`config.mk`:
```
export PLATFORM = asap7
export DESIGN_NAME = hamming_seq_ctrl_flat
export DESIGN_NICKNAME = d
export VERILOG_FILES = /design/src/rtl/hamming_seq_ctrl_if.sv /design/src/rtl/hamming_seq_ctrl.sv /design/src/flat_wrapper.sv
export SDC_FILE = /design/constraint.sdc
export NUM_CORES = 1
export LEC_CHECK = 0
export BUFFER_PORTS_ARGS = -buffer_cell BUFx3_ASAP7_75t_R
export CAP_MARGIN = 25
export CORE_ASPECT_RATIO = 1.25
export CORE_MARGIN = 3
export CORE_UTILIZATION = 30
export CORNER = BC
export DETAILED_ROUTE_END_ITERATION = 8
export GPL_ROUTABILITY_DRIVEN = 0
export HOLD_SLACK_MARGIN = 3.0
export PLACE_DENSITY_LB_ADDON = 0.15
export SLEW_MARGIN = 30
export SYNTH_ARGS = -nofsm -noshare
export SYNTH_HDL_FRONTEND = slang
export SYNTH_SLANG_ARGS = --single-unit
```
`constraint.sdc`:
```
# times in ps, capacitances in fF
create_clock -name clk -period 200 [get_ports clk]
set_input_delay 30 -clock clk [delete_from_list [all_inputs] [get_ports clk]]
set_output_delay 30 -clock clk [all_outputs]
set_load 0.5 [all_outputs]
```
`src/rtl/hamming_seq_ctrl_if.sv`:
```
// Bus between the SECDED decode sequencer and its memory/decoder environment.
interface hamming_seq_ctrl_if #(
  parameter int AW = 8
);
  logic          init;
  logic          done;
  logic [AW-1:0] mem_addr;
  logic          mem_wr_en;
  logic [7:0]    mem_wr_data;
  logic [7:0]    mem_rd_data;
  logic          dec_req;
  logic [15:0]   dec_word;
  logic          dec_ack;
  logic [15:0]   dec_result;
  logic [7:0]    sgl_cnt;
  logic [7:0]    dbl_cnt;

  modport master (
    input  init, mem_rd_data, dec_ack, dec_result,
    output done, mem_addr, mem_wr_en, mem_wr_data, dec_req, dec_word, sgl_cnt, dbl_cnt
  );

  modport slave (
    output init, mem_rd_data, dec_ack, dec_result,
    input  done, mem_addr, mem_wr_en, mem_wr_data, dec_req, dec_word, sgl_cnt, dbl_cnt
  );
endinterface

```
`src/rtl/hamming_seq_ctrl.sv`:
```
// Walks NUM_WORDS encoded words through the external SECDED decoder and writes results back.
// Optional error statistics counters: define HSEQ_ERR_STATS_EN.
module hamming_seq_ctrl #(
  parameter int AW        = 8,
  parameter int SRC_BASE  = 64,
  parameter int DST_BASE  = 94,
  parameter int NUM_WORDS = 15
) (
  input  logic               clk,
  input  logic               reset,
  hamming_seq_ctrl_if.master bus
);

  localparam int IW = (NUM_WORDS > 1) ? $clog2(NUM_WORDS) : 1;
  localparam logic [IW-1:0] LAST_IDX = IW'(NUM_WORDS - 1);

  typedef enum logic [2:0] {
    IDLE, RD_LO, RD_HI, DEC, WR_LO, WR_HI, DONE
  } state_t;

  state_t        r_state;
  state_t        w_next;
  logic [IW-1:0] r_idx;
  logic [7:0]    r_lo;
  logic [7:0]    r_hi;
  logic [15:0]   r_res;
  logic          r_done;

  logic          w_start;
  logic          w_last;
  logic          w_accept;
  logic [AW-1:0] w_off;
  logic [AW-1:0] w_src;
  logic [AW-1:0] w_dst;

  assign w_start  = bus.init && ((r_state == IDLE) || (r_state == DONE));
  assign w_last   = (r_idx == LAST_IDX);
  assign w_accept = (r_state == DEC) && bus.dec_ack;
  // Byte offset of the current word; sums truncate to AW bits so addresses wrap.
  assign w_off    = AW'({r_idx, 1'b0});
  assign w_src    = AW'(SRC_BASE) + w_off;
  assign w_dst    = AW'(DST_BASE) + w_off;

  always_ff @(posedge clk or posedge reset) begin
    if (reset) r_state <= IDLE;
    else       r_state <= w_next;
  end

  always_ff @(posedge clk or posedge reset) begin
    if (reset) begin
      r_idx  <= '0;
      r_lo   <= '0;
      r_hi   <= '0;
      r_res  <= '0;
      r_done <= 1'b0;
    end else begin
      if (w_start) begin
        r_idx  <= '0;
        r_done <= 1'b0;
      end else if (r_state == DONE) begin
        r_done <= 1'b1;
      end
      if (r_state == RD_LO) r_lo <= bus.mem_rd_data;
      if (r_state == RD_HI) r_hi <= bus.mem_rd_data;
      if (w_accept)         r_res <= bus.dec_result;
      if ((r_state == WR_HI) && !w_last) r_idx <= r_idx + IW'(1);
    end
  end

  always_comb begin
    w_next          = r_state;
    bus.mem_addr    = '0;
    bus.mem_wr_en   = 1'b0;
    bus.mem_wr_data = '0;
    bus.dec_req     = 1'b0;
    bus.dec_word    = '0;
    case (r_state)
      IDLE:  if (bus.init) w_next = RD_LO;
      RD_LO: begin
        bus.mem_addr = w_src;
        w_next       = RD_HI;
      end
      RD_HI: begin
        bus.mem_addr = w_src + AW'(1);
        w_next       = DEC;
      end
      DEC: begin
        bus.dec_req  = 1'b1;
        bus.dec_word = {r_hi, r_lo};
        if (bus.dec_ack) w_next = WR_LO;
      end
      WR_LO: begin
        bus.mem_addr    = w_dst;
        bus.mem_wr_en   = 1'b1;
        bus.mem_wr_data = r_res[7:0];
        w_next          = WR_HI;
      end
      WR_HI: begin
        bus.mem_addr    = w_dst + AW'(1);
        bus.mem_wr_en   = 1'b1;
        bus.mem_wr_data = r_res[15:8];
        w_next          = w_last ? DONE : RD_LO;
      end
      DONE:    if (bus.init) w_next = RD_LO;
      default: w_next = IDLE;
    endcase
  end

  assign bus.done = r_done;

`ifdef HSEQ_ERR_STATS_EN
  logic [7:0] r_sgl;
  logic [7:0] r_dbl;

  always_ff @(posedge clk or posedge reset) begin
    if (reset) begin
      r_sgl <= '0;
      r_dbl <= '0;
    end else if (w_start) begin
      r_sgl <= '0;
      r_dbl <= '0;
    end else if (w_accept) begin
      if ((bus.dec_result[15:14] == 2'b01) && (r_sgl != '1)) r_sgl <= r_sgl + 8'd1;
      if ((bus.dec_result[15:14] == 2'b10) && (r_dbl != '1)) r_dbl <= r_dbl + 8'd1;
    end
  end

  assign bus.sgl_cnt = r_sgl;
  assign bus.dbl_cnt = r_dbl;
`else
  assign bus.sgl_cnt = '0;
  assign bus.dbl_cnt = '0;
`endif

endmodule

```
`src/flat_wrapper.sv`:
```
// flat-port wrapper written by rule: the top's interface ports become plain ports
module hamming_seq_ctrl_flat 
#(
  parameter int AW        = 8,
  parameter int SRC_BASE  = 64,
  parameter int DST_BASE  = 94,
  parameter int NUM_WORDS = 15
)
  (clk, reset, bus_init, bus_mem_rd_data, bus_dec_ack, bus_dec_result, bus_done, bus_mem_addr, bus_mem_wr_en, bus_mem_wr_data, bus_dec_req, bus_dec_word, bus_sgl_cnt, bus_dbl_cnt);
  hamming_seq_ctrl_if #(.AW(AW)) bus_i ();
  input  logic clk;
  input  logic reset;
  input wire logic [$bits(bus_i.init)-1:0] bus_init;
  input wire logic [$bits(bus_i.mem_rd_data)-1:0] bus_mem_rd_data;
  input wire logic [$bits(bus_i.dec_ack)-1:0] bus_dec_ack;
  input wire logic [$bits(bus_i.dec_result)-1:0] bus_dec_result;
  output wire logic [$bits(bus_i.done)-1:0] bus_done;
  output wire logic [$bits(bus_i.mem_addr)-1:0] bus_mem_addr;
  output wire logic [$bits(bus_i.mem_wr_en)-1:0] bus_mem_wr_en;
  output wire logic [$bits(bus_i.mem_wr_data)-1:0] bus_mem_wr_data;
  output wire logic [$bits(bus_i.dec_req)-1:0] bus_dec_req;
  output wire logic [$bits(bus_i.dec_word)-1:0] bus_dec_word;
  output wire logic [$bits(bus_i.sgl_cnt)-1:0] bus_sgl_cnt;
  output wire logic [$bits(bus_i.dbl_cnt)-1:0] bus_dbl_cnt;
  assign bus_i.init = bus_init;
  assign bus_i.mem_rd_data = bus_mem_rd_data;
  assign bus_i.dec_ack = bus_dec_ack;
  assign bus_i.dec_result = bus_dec_result;
  assign bus_done = bus_i.done;
  assign bus_mem_addr = bus_i.mem_addr;
  assign bus_mem_wr_en = bus_i.mem_wr_en;
  assign bus_mem_wr_data = bus_i.mem_wr_data;
  assign bus_dec_req = bus_i.dec_req;
  assign bus_dec_word = bus_i.dec_word;
  assign bus_sgl_cnt = bus_i.sgl_cnt;
  assign bus_dbl_cnt = bus_i.dbl_cnt;
  hamming_seq_ctrl #(.AW(AW), .SRC_BASE(SRC_BASE), .DST_BASE(DST_BASE), .NUM_WORDS(NUM_WORDS)) u_core (.clk(clk), .reset(reset), .bus(bus_i));
endmodule
```
* Word level (Yosys, flattened, before mapping)
Index checks and enable logic that the tools add are counted.
** Word-level totals
- Bits in registers :: 40
- Latch bits :: 0
- Bits in writable memories :: 0
- Memory bits (read-only) :: 0
- Bits of input ports :: 28
- Output and inout port bits :: 51
- Word-level logic and storage cells :: 44
- Memories :: 0
** Cells by class
- Add/subtract/negate cells :: 5
- $mul :: 0
- Div/mod/pow operators :: 0
- $lt $le $gt $ge :: 0
- Eq/ne operators :: 9
- Shifts and indexed selects :: 0
- Muxes and demuxes :: 13
- Bitwise operators :: 0
- Reductions and logical operators :: 11
** Operators by type and width (count)
- one-hot mux 8 bit (4 select lines) :: 1
- one-hot mux 3 bit (6 select lines) :: 1
- adder 7 x 5 -> 8 bit (first input constant) :: 2
- adder 8 x 1 -> 8 bit (second input constant) :: 2
- two-way mux 16 bit :: 1
- one-hot mux 8 bit (2 select lines) :: 1
- == test 3 bit (second input constant) :: 3
- two-way mux 3 bit :: 3
- two-way mux 4 bit :: 2
- == test 3 x 2 -> 1 bit (second input constant) :: 2
- adder 4 x 1 -> 4 bit (second input constant) :: 1
- == test 4 bit (second input constant) :: 1
- two-way mux 1 bit :: 4
- nonzero test 2 bit :: 2
- OR reduction 2 bit :: 2
- == test 3 x 1 -> 1 bit (second input constant) :: 1
- logical AND 1 bit :: 3
- logical NOT 3 bit :: 1
- != test 2 x 1 -> 1 bit (second input constant) :: 1
- != test 2 bit (second input constant) :: 1
- AND reduction 2 bit :: 1
- logical NOT 1 bit :: 1
- logical OR 1 bit :: 1

* Logic depth before layout (Yosys ltp)
Gate-level depths: netlist (run 1).
- Depth in word-level cells :: 5
- Mapped depth :: 6
- Depth with buffers taken out :: 5

* Worst setup path before layout (run 1)
OpenSTA, ideal clock, no wires.
- Kind :: register -> output
- Start point :: register u_core.r_state[1]
- End point :: output bus_dec_word[10]
- Arrival time :: 143.6 ps
- Required time :: 170.0 ps
- Path slack :: 26.4 ps
- Stages on the path, launching flop included :: 6
- Buffers on the path :: 3
- Cells stage by stage :: DFFASRHQNx1 BUFx6f OR3x1 BUFx3 BUFx3 NOR2x1
** On the way
- Cells in the longest elaborated chain, start to end :: 2
** RTL lines
- from (decl) :: RTL line hamming_seq_ctrl.sv:21 : state_t r_state;
- from (signal assigned) :: RTL line hamming_seq_ctrl.sv:46 : else r_state <= w_next;
- == test 3 x 2 -> 1 bit :: RTL line hamming_seq_ctrl.sv:77 : case (r_state)
- two-way mux 16 bit :: RTL line hamming_seq_ctrl.sv:77
- to (decl) :: RTL line flat_wrapper.sv:22 : output wire logic [$bits(bus_i.dec_word)-1:0] bus_dec_word;
Every way passes these cells.

* Worst setup path in the final report (run 1)
- Start point :: register u_core.r_state[0]
- End point :: output bus_mem_wr_data[2]
** On the way
- Cells in the longest elaborated chain, start to end :: 2
- Elaborated cells on any way between the ends :: 3
- Those cells by class :: eq/ne (2); mux (1)
** RTL lines
- == test 3 bit :: RTL line hamming_seq_ctrl.sv:77
- one-hot mux 8 bit (2 select lines) (*) :: RTL line hamming_seq_ctrl.sv:77
- to (decl) :: RTL line flat_wrapper.sv:20 : output wire logic [$bits(bus_i.mem_wr_data)-1:0] bus_mem_wr_data;
Every way passes the cells marked *; elsewhere a longest branch is shown, timed or not.

==> impl_metrics.yaml, run 1 <==
run_status:
  outcome: "complete, but fails checks"
  violations: "negative setup slack"
yosys:
  synth_ff_type: "DFFASRHQNx1"
  ys_ff_latch: 40
  yosys.area.top_type_share: 0.4487
  synthTopCellsByArea: "DFFASRHQNx1, OA21x2, NAND2x1, BUFx2, NOR2x1"
  synth_largest_area_cell: "DFFASRHQNx1"
  async_reset_ff_frac: 1.000
  syn_area_per_cell_sq_um: 0.1368
  ys.warnings.count: 1
  yosysSeqAreaShare: 0.4487
  yosysMostFrequentCell: "NAND2x1"
  syn_inst: 247
  post_synth_num_cell_types: 28
  synth_commonest_cells: "NAND2x1, DFFASRHQNx1, OA21x2"
  syn_area_sq_um: 33.80
routing:
  via_count: 2579
  drt_pre_antenna_iters: 4
  first_iter_violations: 52
  m4WireLength_microns: 110
  totalWireLength_microns: 892
  avgViaCountPerCell: 5.318
  routedWlPerCell_microns: 1.839
  highest_layer: "M5"
  wl_m3_microns: 401
  drc: 0
  m2_length_microns: 316
  postRouteAntennaNets: 0
worst_setup_path:
  cp-end-kind: "primary output"
  slowest_delay_ps: 44
  critPathKind: "reg2out"
  rrSetupSlack_ps: 5
  cp_max_fo: 7
  rr_startpoint: "u_core.r_state[0]$_DFFE_PP0P_"
  cp.required_ps: 170
  crit_path_start_kind: "flop"
  crit_chain: "BUFx6f, BUFx6f, INVx8, BUFx3, NAND2x1, OA211x2, BUFx3"
  slowest_stage: "DFFASRHQNx1"
  reg2reg_depth: 7
  arrival_ps: 188
  worst-path-buf-inv: 5
  critPathTopFamily: "buffers and inverters"
  reg2reg_to: "u_core.r_res[13]$_DFFE_PP0P_"
grt:
  grt_pass1_vias: 2527
  grt_usage: 0.03848
  grt-ovfl-total: 0
  grt_pass1_wl_microns: 1349
  grt_max_degree: 41
timing:
  setup_violations: 32
  postLayoutSetupSlackWorst_ps: -18.03
  skew_ps: 3.627
  finalCritPeriodShare: 1.090
  tns_ps: -460.9
  tightest_slew_ps: 92.31
  max_slew_margin: 0.7115
  fin_hold_ws_ps: 4.230
  slew_violations: 0
  hold_viol: 0
  rsz0062_at_grt: "yes"
  fmax_ghz: 4.586
  fin_crit_ps: 218.0
placement:
  placed_cells: 426
  port-buffer-count: 61
  post_dp_cell_area_sq_um: 42.17
  place_ws_ps: 11.30
  hpwlAfterDp_microns: 671
power_and_ir_drop:
  p_sw_mw: 0.7864
  ir_worst_vdd_mv: 9.753
  seq_power_share: 0.294
  p_clk_frac: 0.096
  p_sw_frac: 0.3666
  power_mw: 2.145
  p_per_area_mw_per_mm2: 44670
  internal-power_mw: 1.359
  combinationalPowerShare: 0.610
  p_leak_nw: 26.62
floorplan:
  fp-row-count: 43
  start_util: 0.3080
  pin_count: 79
  coreArea_sq_um: 109.7
  die_area_sq_um: 276.8
  dieWidth_microns: 15.49
  fp.dieH_microns: 17.87
hold_path:
  hold_end: "u_core.r_state[0]$_DFFE_PP0P_"
  hp-class: "in2reg"
  hold_path_startpoint: "bus_init"
  holdPathStages: 2
cts:
  clk_pin_slew_ps: 20
  insertion_delay_ps: 44
  cts_tree: "done"
  cts_root_buf: "BUFx4"
  cts_made_buffers: 5
  numClockSinks: 40
  clock_path_buffers: 2
  h-tree-depth: 2
final_layout:
  syn2layout_area_growth_pct: 42.11
  layoutNonFillerInstCount: 485
  final_nets: 426
  final_cell_area_sq_um: 48.03
  drive_above_1_share: 0.4962
  diodes: 0
  final_util: 0.4377
run:
  max-cap-violations: 0
worst max path at each step:
| stage | from | to | slack, ps | depth (start not counted) |
|---|---|---|---|---|
| 2_1_floorplan | u_core.r_state[1]$_DFFE_PP0P_ | bus_dec_word[10] | 26 | 5 |
| 3_3_place_gp | u_core.r_state[0]$_DFFE_PP0P_ | u_core.r_hi[0]$_DFFE_PP0P_ | 14 | 5 |
| 3_5_place_dp | u_core.r_state[0]$_DFFE_PP0P_ | u_core.r_hi[5]$_DFFE_PP0P_ | 11 | 5 |
| 4_1_cts | u_core.r_state[0]$_DFFE_PP0P_ | bus_dec_word[14] | -19 | 6 |
| 5_1_grt | u_core.r_state[0]$_DFFE_PP0P_ | bus_mem_wr_data[2] | -25 | 7 |
| 6_report | u_core.r_state[0]$_DFFE_PP0P_ | bus_mem_wr_data[2] | -18 | 7 |
cells by family (layout without fill, tap and decap cells):
family,count (synthesis),count (layout),share of synthesized area
buffers and inverters,56,153,0.1169
other,2,57,0.002588
AOI/OAI and AO/OA,67,67,0.2110
and+or+nand+nor,80,80,0.2114
xor gates and xnor gates,2,2,0.009491
DFF,40,40,0.4487
final cells by class:
class	instances	area, sq um
multi-input combinational	149	14.84
fill	630	61.69
sequential	40	15.16
clock inverter	1	0.07290
inverter	23	1.210
timing repair buffer	121	10.85
clock buffer	7	0.8165
timing repair inverter	1	0.07290
tie	57	2.493
tap	86	2.508
registers in the layout, indices dropped and copies added, names as in the netlist:
signal           count
u_core.r_hi          8
u_core.r_idx         4
u_core.r_state       3
u_core.r_res        16
u_core.bus.done      1
u_core.r_lo          8
routing by layer:
| layer | vias to the layer above | track usage |
|---|---|---|
| M1 | 1036 | - |
| M2 | 1370 | 0.06997 |
| M3 | 130 | 0.07295 |
| M4 | 43 | 0.02682 |
| M5 | 0 | 0.02003 |
| M6 | 0 | 0 |
| M7 | - | 0 |
worst register-to-register path, delay by kind of cell (launching register included):
family / cells / stage delay, ps
AO/OA/AOI/OAI: 1 / 17
buffers and inverters: 4 / 70
flip-flops: 1 / 44
AND/OR/NAND/NOR: 2 / 50
cells in the final DEF, fill, tap and decap left out, types with 7 or more instances in the layout:
| cell | n |
|---|---|
| AO21x1 | 8 |
| BUFx6f | 11 |
| TIEHIx1 | 40 |
| NAND2x1 | 42 |
| AND3x1 | 7 |
| OA211x2 | 12 |
| OA21x2 | 39 |
| OR3x1 | 7 |
| DFFASRHQNx1 | 40 |
| NOR2x1 | 13 |
| BUFx3 | 84 |
| BUFx2 | 27 |
| TIELOx1 | 17 |
| INVx1 | 18 |
repair_timing:
| action | in CTS | in global routing |
|---|---|---|
| endpoints found under the hold margin | 33 | 0 |
| resized for setup | 16 | 12 |
| pin swaps | 4 | 9 |
| cloned | 3 | 0 |
| setup endpoints to repair | 33 | 32 |
| hold buffers | 25 | 0 |
| setup buffers | 14 | 9 |
power by group through the flow:
stage	registers [mW]	logic [mW]	clock network, mW
floorplan	0.625	0.875	0
global placement	0.648	1.09	0
detailed placement	0.650	1.09	0
CTS	0.629	1.24	0.212
global route	0.640	1.38	0.219
finish	0.630	1.31	0.206
Power figures use the tool's default switching activity.
==> run 2, diff against run 1 <==
--- a/config.mk
+++ b/config.mk
@@ -11,6 +11,7 @@
 export CORE_MARGIN = 3
 export CORE_UTILIZATION = 30
 export CORNER = BC
+export CTS_BUF_LIST = BUFx4_ASAP7_75t_R BUFx8_ASAP7_75t_R BUFx16f_ASAP7_75t_R
 export DETAILED_ROUTE_END_ITERATION = 8
 export GPL_ROUTABILITY_DRIVEN = 0
 export HOLD_SLACK_MARGIN = 3.0
==> run 2 against run 1 <==
  * The run still ends with negative setup slack unresolved
  * Total power fell by 1.1%
  * Register-to-register slack barely moved
  * Maximum frequency barely moved
  * Via count rose by 1.5%
  * Non-clock buffer count rose by 2
  * Utilization barely moved
  * Die area did not move
  * Clock skew barely moved
  * Sequential share of layout area barely moved
  * Final area barely moved
  * Combinational power barely moved
  * Critical path type unchanged
  * Critical endpoint unchanged
  * Largest cell class unchanged
  * Largest power group unchanged
==> impl_metrics.yaml, run 2 (same netlist as run 1, synthesis figures left out) <==
run_status:
  outcome: "complete, but fails checks"
  violations: "negative setup slack"
floorplan:
  fp.dieH_microns: 17.87
  fp-row-count: 43
  pin_count: 79
  dieWidth_microns: 15.49
  start_util: 0.3080
  die_area_sq_um: 276.8
  coreArea_sq_um: 109.7
final_layout:
  largest_register_ffs: 16
  final_nets: 428
  final_cell_area_sq_um: 48.06
  top_register: "u_core.r_res"
  layoutNonFillerInstCount: 487
  seq_area_sq_um: 15.16
  final_util: 0.4380
  most-common-layout-cells: "BUFx3, NAND2x1, DFFASRHQNx1, TIEHIx1, OA21x2"
  drive_above_1_share: 0.4988
  diodes: 0
  reg.largest.list: "u_core.r_res: 16 flops, u_core.r_hi: 8 flops, u_core.r_lo: 8 flops"
  layout_commonest_cell: "BUFx3"
  syn2layout_area_growth_pct: 42.19
  multi_input_area_sq_um: 14.84
  fillers: 630
timing:
  max_slew_margin: 0.7118
  postLayoutSetupSlackWorst_ps: -18.05
  rsz0062_at_grt: "yes"
  hold_viol: 0
  fin_hold_ws_ps: 4.397
  skew_ps: 3.634
  tightest_slew_ps: 92.23
  fin_crit_ps: 218.1
  setup_violations: 32
  slew_violations: 0
  finalCritPeriodShare: 1.090
  fmax_ghz: 4.586
hold_path:
  hp-class: "in2reg"
grt:
  grt-ovfl-total: 0
  grt_pass1_vias: 2527
  grt_usage: 0.03843
  grt_pass1_wl_microns: 1348
  grt_max_degree: 41
cts:
  cts_root_buf: "BUFx4"
  cts_tree: "done"
  insertion_delay_ps: 44
  cts_made_buffers: 5
  h-tree-depth: 2
  numClockSinks: 40
  clk_pin_slew_ps: 20
  clock_path_buffers: 2
worst_setup_path:
  cp-end-kind: "primary output"
  crit_chain: "BUFx6f, BUFx6f, INVx8, BUFx3, NAND2x1, OA211x2, BUFx3"
  slowest_stage: "DFFASRHQNx1"
  slowest_delay_ps: 44
  critPathKind: "reg2out"
  cp.required_ps: 170
  crit_path_start_kind: "flop"
  cp_max_fo: 7
  arrival_ps: 188
power_and_ir_drop:
  power_mw: 2.121
  ir_worst_vdd_mv: 9.493
  p_leak_nw: 26.76
  p_per_area_mw_per_mm2: 44130
routing:
  drt_pre_antenna_iters: 4
  first_iter_violations: 38
  routedWlPerCell_microns: 1.844
  postRouteAntennaNets: 0
  via_count: 2617
  avgViaCountPerCell: 5.374
  totalWireLength_microns: 898
  drc: 0
placement:
  port-buffer-count: 61
  placed_cells: 426
  hpwlAfterDp_microns: 671
  post_dp_cell_area_sq_um: 42.17
run:
  max-cap-violations: 0
-- run 2: area by class of cell --
class,count,share of cell area
inverter,23,0.02518
clock buffer,6,0.01274
timing repair inverter,1,0.001517
multi-input combinational,149,0.3089
timing repair buffer,123,0.2294
sequential,40,0.3155
clock inverter,2,0.002731
tie,57,0.05188
tap,86,0.05218
-- run 2: final timing paths --
path,cells after the start,slack [ps],from,to
worst min-delay path,2,4,bus_init,u_core.r_state[0]$_DFFE_PP0P_
worst max-delay path,7,-18,u_core.r_state[0]$_DFFE_PP0P_,bus_mem_wr_data[2]
worst min register to register,1,41,u_core.bus.done$_DFFE_PP0P_,u_core.bus.done$_DFFE_PP0P_
worst max register to register,7,5,u_core.r_state[0]$_DFFE_PP0P_,u_core.r_res[13]$_DFFE_PP0P_
min in group asynchronous,3,12,reset,u_core.r_res[13]$_DFFE_PP0P_
max in group asynchronous,3,165,reset,u_core.r_idx[0]$_DFFE_PP0P_
-- run 2: critical path: cells and delay by family, from the launching register on --
kind                   cells  cell delay, ps
buffers and inverters      5              65
DFF                        1              44
AOI/OAI and AO/OA          1              27
and+or+nand+nor            1               5
-- run 2: what timing repair did --
action | 4_1_cts | 5_1_grt
pin swaps | 4 | 10
endpoints found under the hold margin | 33 | 0
setup buffers | 14 | 11
gates cloned | 3 | 0
resized for setup | 16 | 12
hold buffers | 25 | 0
endpoints found under the setup margin | 33 | 32
-- run 2: layer usage --
layer  routed length (microns)  GRT usage  part of all wire
M7                           0          0                 0
M6                           0          0                 0
M3                         407    0.07305              0.45
M2                         314    0.06960              0.35
M5                          66    0.02003             0.073
M4                         109    0.02682              0.12
-- run 2: power by group --
part / switching (mW) / internal [mW]
sequential: 0.121 / 0.509
clock: 0.103 / 0.0761
combinational: 0.564 / 0.748
-- run 2: per-stage QoR --
stage	setup slack (ps)	TNS, ps
after floorplan	26.40	0
after global placement	14.24	0
after detailed placement	11.30	0
after CTS	-19.47	-455.1
after global routing	-24.36	-646.1
final	-18.05	-460.3
==> run 3, diff against run 2 <==
--- a/config.mk
+++ b/config.mk
@@ -16,7 +16,6 @@
 export GPL_ROUTABILITY_DRIVEN = 0
 export HOLD_SLACK_MARGIN = 3.0
 export PLACE_DENSITY_LB_ADDON = 0.15
-export SLEW_MARGIN = 30
 export SYNTH_ARGS = -nofsm -noshare
 export SYNTH_HDL_FRONTEND = slang
 export SYNTH_SLANG_ARGS = --single-unit
==> constraint.sdc (replaced) <==
# times in ps, capacitances in fF
create_clock -name clk -period 200 [get_ports clk]
set_input_delay 40 -clock clk [delete_from_list [all_inputs] [get_ports clk]]
set_output_delay 40 -clock clk [all_outputs]
set_load 0.5 [all_outputs]
==> run 3 against run 2 <==
  * Register-to-register slack lost 11 ps
  * Largest cell class is now multi-input gates
  * The flow still finishes with violations (negative setup slack)
  * Critical path depth shrank 2
  * Final cell count shrank 6.0%
  * Total power grew 3.5%
==> impl_metrics.yaml, run 3 (same netlist as run 1, synthesis figures left out) <==
routing:
  routedWlPerCell_microns: 1.950
  postRouteAntennaNets: 0
  drc: 0
  avgViaCountPerCell: 5.426
  via_count: 2485
  drt_pre_antenna_iters: 4
  totalWireLength_microns: 893
  first_iter_violations: 25
worst_setup_path:
  reg2reg_depth: 8
  crit_path_start_kind: "flop"
  reg2reg_to: "u_core.r_res[13]$_DFFE_PP0P_"
  rr_startpoint: "u_core.r_state[0]$_DFFE_PP0P_"
  critPathTopFamily: "buffers and inverters"
  rrSetupSlack_ps: -6
  arrival_ps: 186
  critPathMostFrequentCell: "BUFx3"
  cp_max_fo: 4
  slowest_stage: "DFFASRHQNx1"
  cp-end-kind: "primary output"
  worst-path-buf-inv: 3
  crit_chain: "BUFx6f, OR3x2, BUFx3, NOR2x1, BUFx3"
  critPathKind: "reg2out"
  cp.required_ps: 160
  slowest_delay_ps: 49
power_and_ir_drop:
  ir_worst_vdd_mv: 9.729
  p_per_area_mw_per_mm2: 46160
  power_mw: 2.195
  p_leak_nw: 28.46
final_layout:
  most-common-layout-cells: "BUFx3, DFFASRHQNx1, TIEHIx1, OA21x2, NAND2x1"
  layoutNonFillerInstCount: 458
  fillers: 603
  final_nets: 399
  drive_above_1_share: 0.4892
  diodes: 0
  reg.largest.list: "u_core.r_res: 16 flops, u_core.r_hi: 8 flops, u_core.r_lo: 8 flops"
  largest_register_ffs: 16
  multi_input_area_sq_um: 15.50
  seq_area_sq_um: 15.16
  layout_commonest_cell: "BUFx3"
  syn2layout_area_growth_pct: 40.68
  top_register: "u_core.r_res"
placement:
  port-buffer-count: 61
  place_ws_ps: 11.05
  hpwlAfterDp_microns: 671
  placed_cells: 429
run_status:
  violations: "negative setup slack"
  outcome: "complete, but fails checks"
timing:
  tightest_slew_ps: 95.39
  postLayoutSetupSlackWorst_ps: -26.18
  fin_hold_ws_ps: 8.961
  max_slew_margin: 0.7019
  rsz0062_at_grt: "yes"
  hold_viol: 0
  finalCritPeriodShare: 1.131
  fmax_ghz: 4.421
  slew_violations: 0
  setup_violations: 41
  fin_crit_ps: 226.2
  skew_ps: 2.007
floorplan:
  dieWidth_microns: 15.49
  fp.dieH_microns: 17.87
  pin_count: 79
  coreArea_sq_um: 109.7
  fp-row-count: 43
  start_util: 0.3080
  die_area_sq_um: 276.8
grt:
  grt_pass1_vias: 2348
  grt_pass1_wl_microns: 1287
  grt_max_degree: 41
  grt-ovfl-total: 0
  grt_usage: 0.03731
cts:
  insertion_delay_ps: 42
  numClockSinks: 40
  h-tree-depth: 2
  cts_hold_buffers: 0
  clock_path_buffers: 2
  cts_made_buffers: 5
  cts_tree: "done"
  clk_pin_slew_ps: 18
  cts_root_buf: "BUFx4"
run:
  max-cap-violations: 0
hold_path:
  hp-class: "in2reg"
  hold_end: "u_core.r_res[11]$_DFFE_PP0P_"
  holdPathStages: 2
  hold_path_startpoint: "bus_dec_result[11]"
run 3: cell count changes in the layout (fill, tap and decap cells not counted), moves of 5 or more:
cell,change
BUFx12f,+5
NAND2x1,-11
NAND2x2,+11
BUFx2,-26
BUFx3,-7
run 3: worst max-delay path by stage:
stage          cells past startpoint          endpoint  slack (ps)                           from
2_1_floorplan                      5  bus_dec_word[10]          16  u_core.r_state[1]$_DFFE_PP0P_
5_1_grt                            5   bus_dec_word[1]         -31  u_core.r_state[0]$_DFFE_PP0P_
4_1_cts                            6   bus_mem_addr[2]         -26  u_core.r_state[1]$_DFFE_PP0P_
6_report                           5   bus_dec_word[1]         -26  u_core.r_state[0]$_DFFE_PP0P_
3_3_place_gp                       5   bus_mem_addr[6]          13  u_core.r_state[0]$_DFFE_PP0P_
3_5_place_dp                       5   bus_mem_addr[6]          11  u_core.r_state[0]$_DFFE_PP0P_
run 3: area by class of cell:
class	count	share of cell area
tap	86	0.05274
sequential	40	0.3189
inverter	23	0.02515
tie	57	0.05244
multi-input combinational	149	0.3260
timing repair buffer	94	0.2036
clock buffer	7	0.01809
timing repair inverter	1	0.001533
clock inverter	1	0.001533
run 3: metrics by stage:
step                area, sq um  setup TNS (ps)    util
finish                    47.55          -694.5  0.4334
global placement          42.54               0  0.3878
global route              47.55          -940.0  0.4334
detailed placement        42.54               0  0.3878
floorplan                 36.20               0       -
CTS                       45.27          -799.7  0.4126
run 3: what timing repair did:
action	in CTS	in global routing
endpoints found under the setup margin	33	49
pin swaps	4	5
gates cloned	1	4
gates resized for setup	13	34
setup buffers	13	4
run 3: routing by layer:
| metal | routed length (microns) | part of all wire | vias up | global-route usage |
|---|---|---|---|---|
| M6 | 0 | 0 | 0 | 0 |
| M7 | 0 | 0 | - | 0 |
| M3 | 394 | 0.44 | 135 | 0.06732 |
| M2 | 312 | 0.35 | 1325 | 0.06916 |
| M1 | - | - | 982 | - |
| M4 | 115 | 0.13 | 43 | 0.02737 |
| M5 | 72 | 0.081 | 0 | 0.02103 |
run 3: power breakdown:
group	switching, mW	internal [mW]
combinational	0.567	0.773
sequential	0.135	0.510
clock	0.102	0.107
total	0.804	1.39
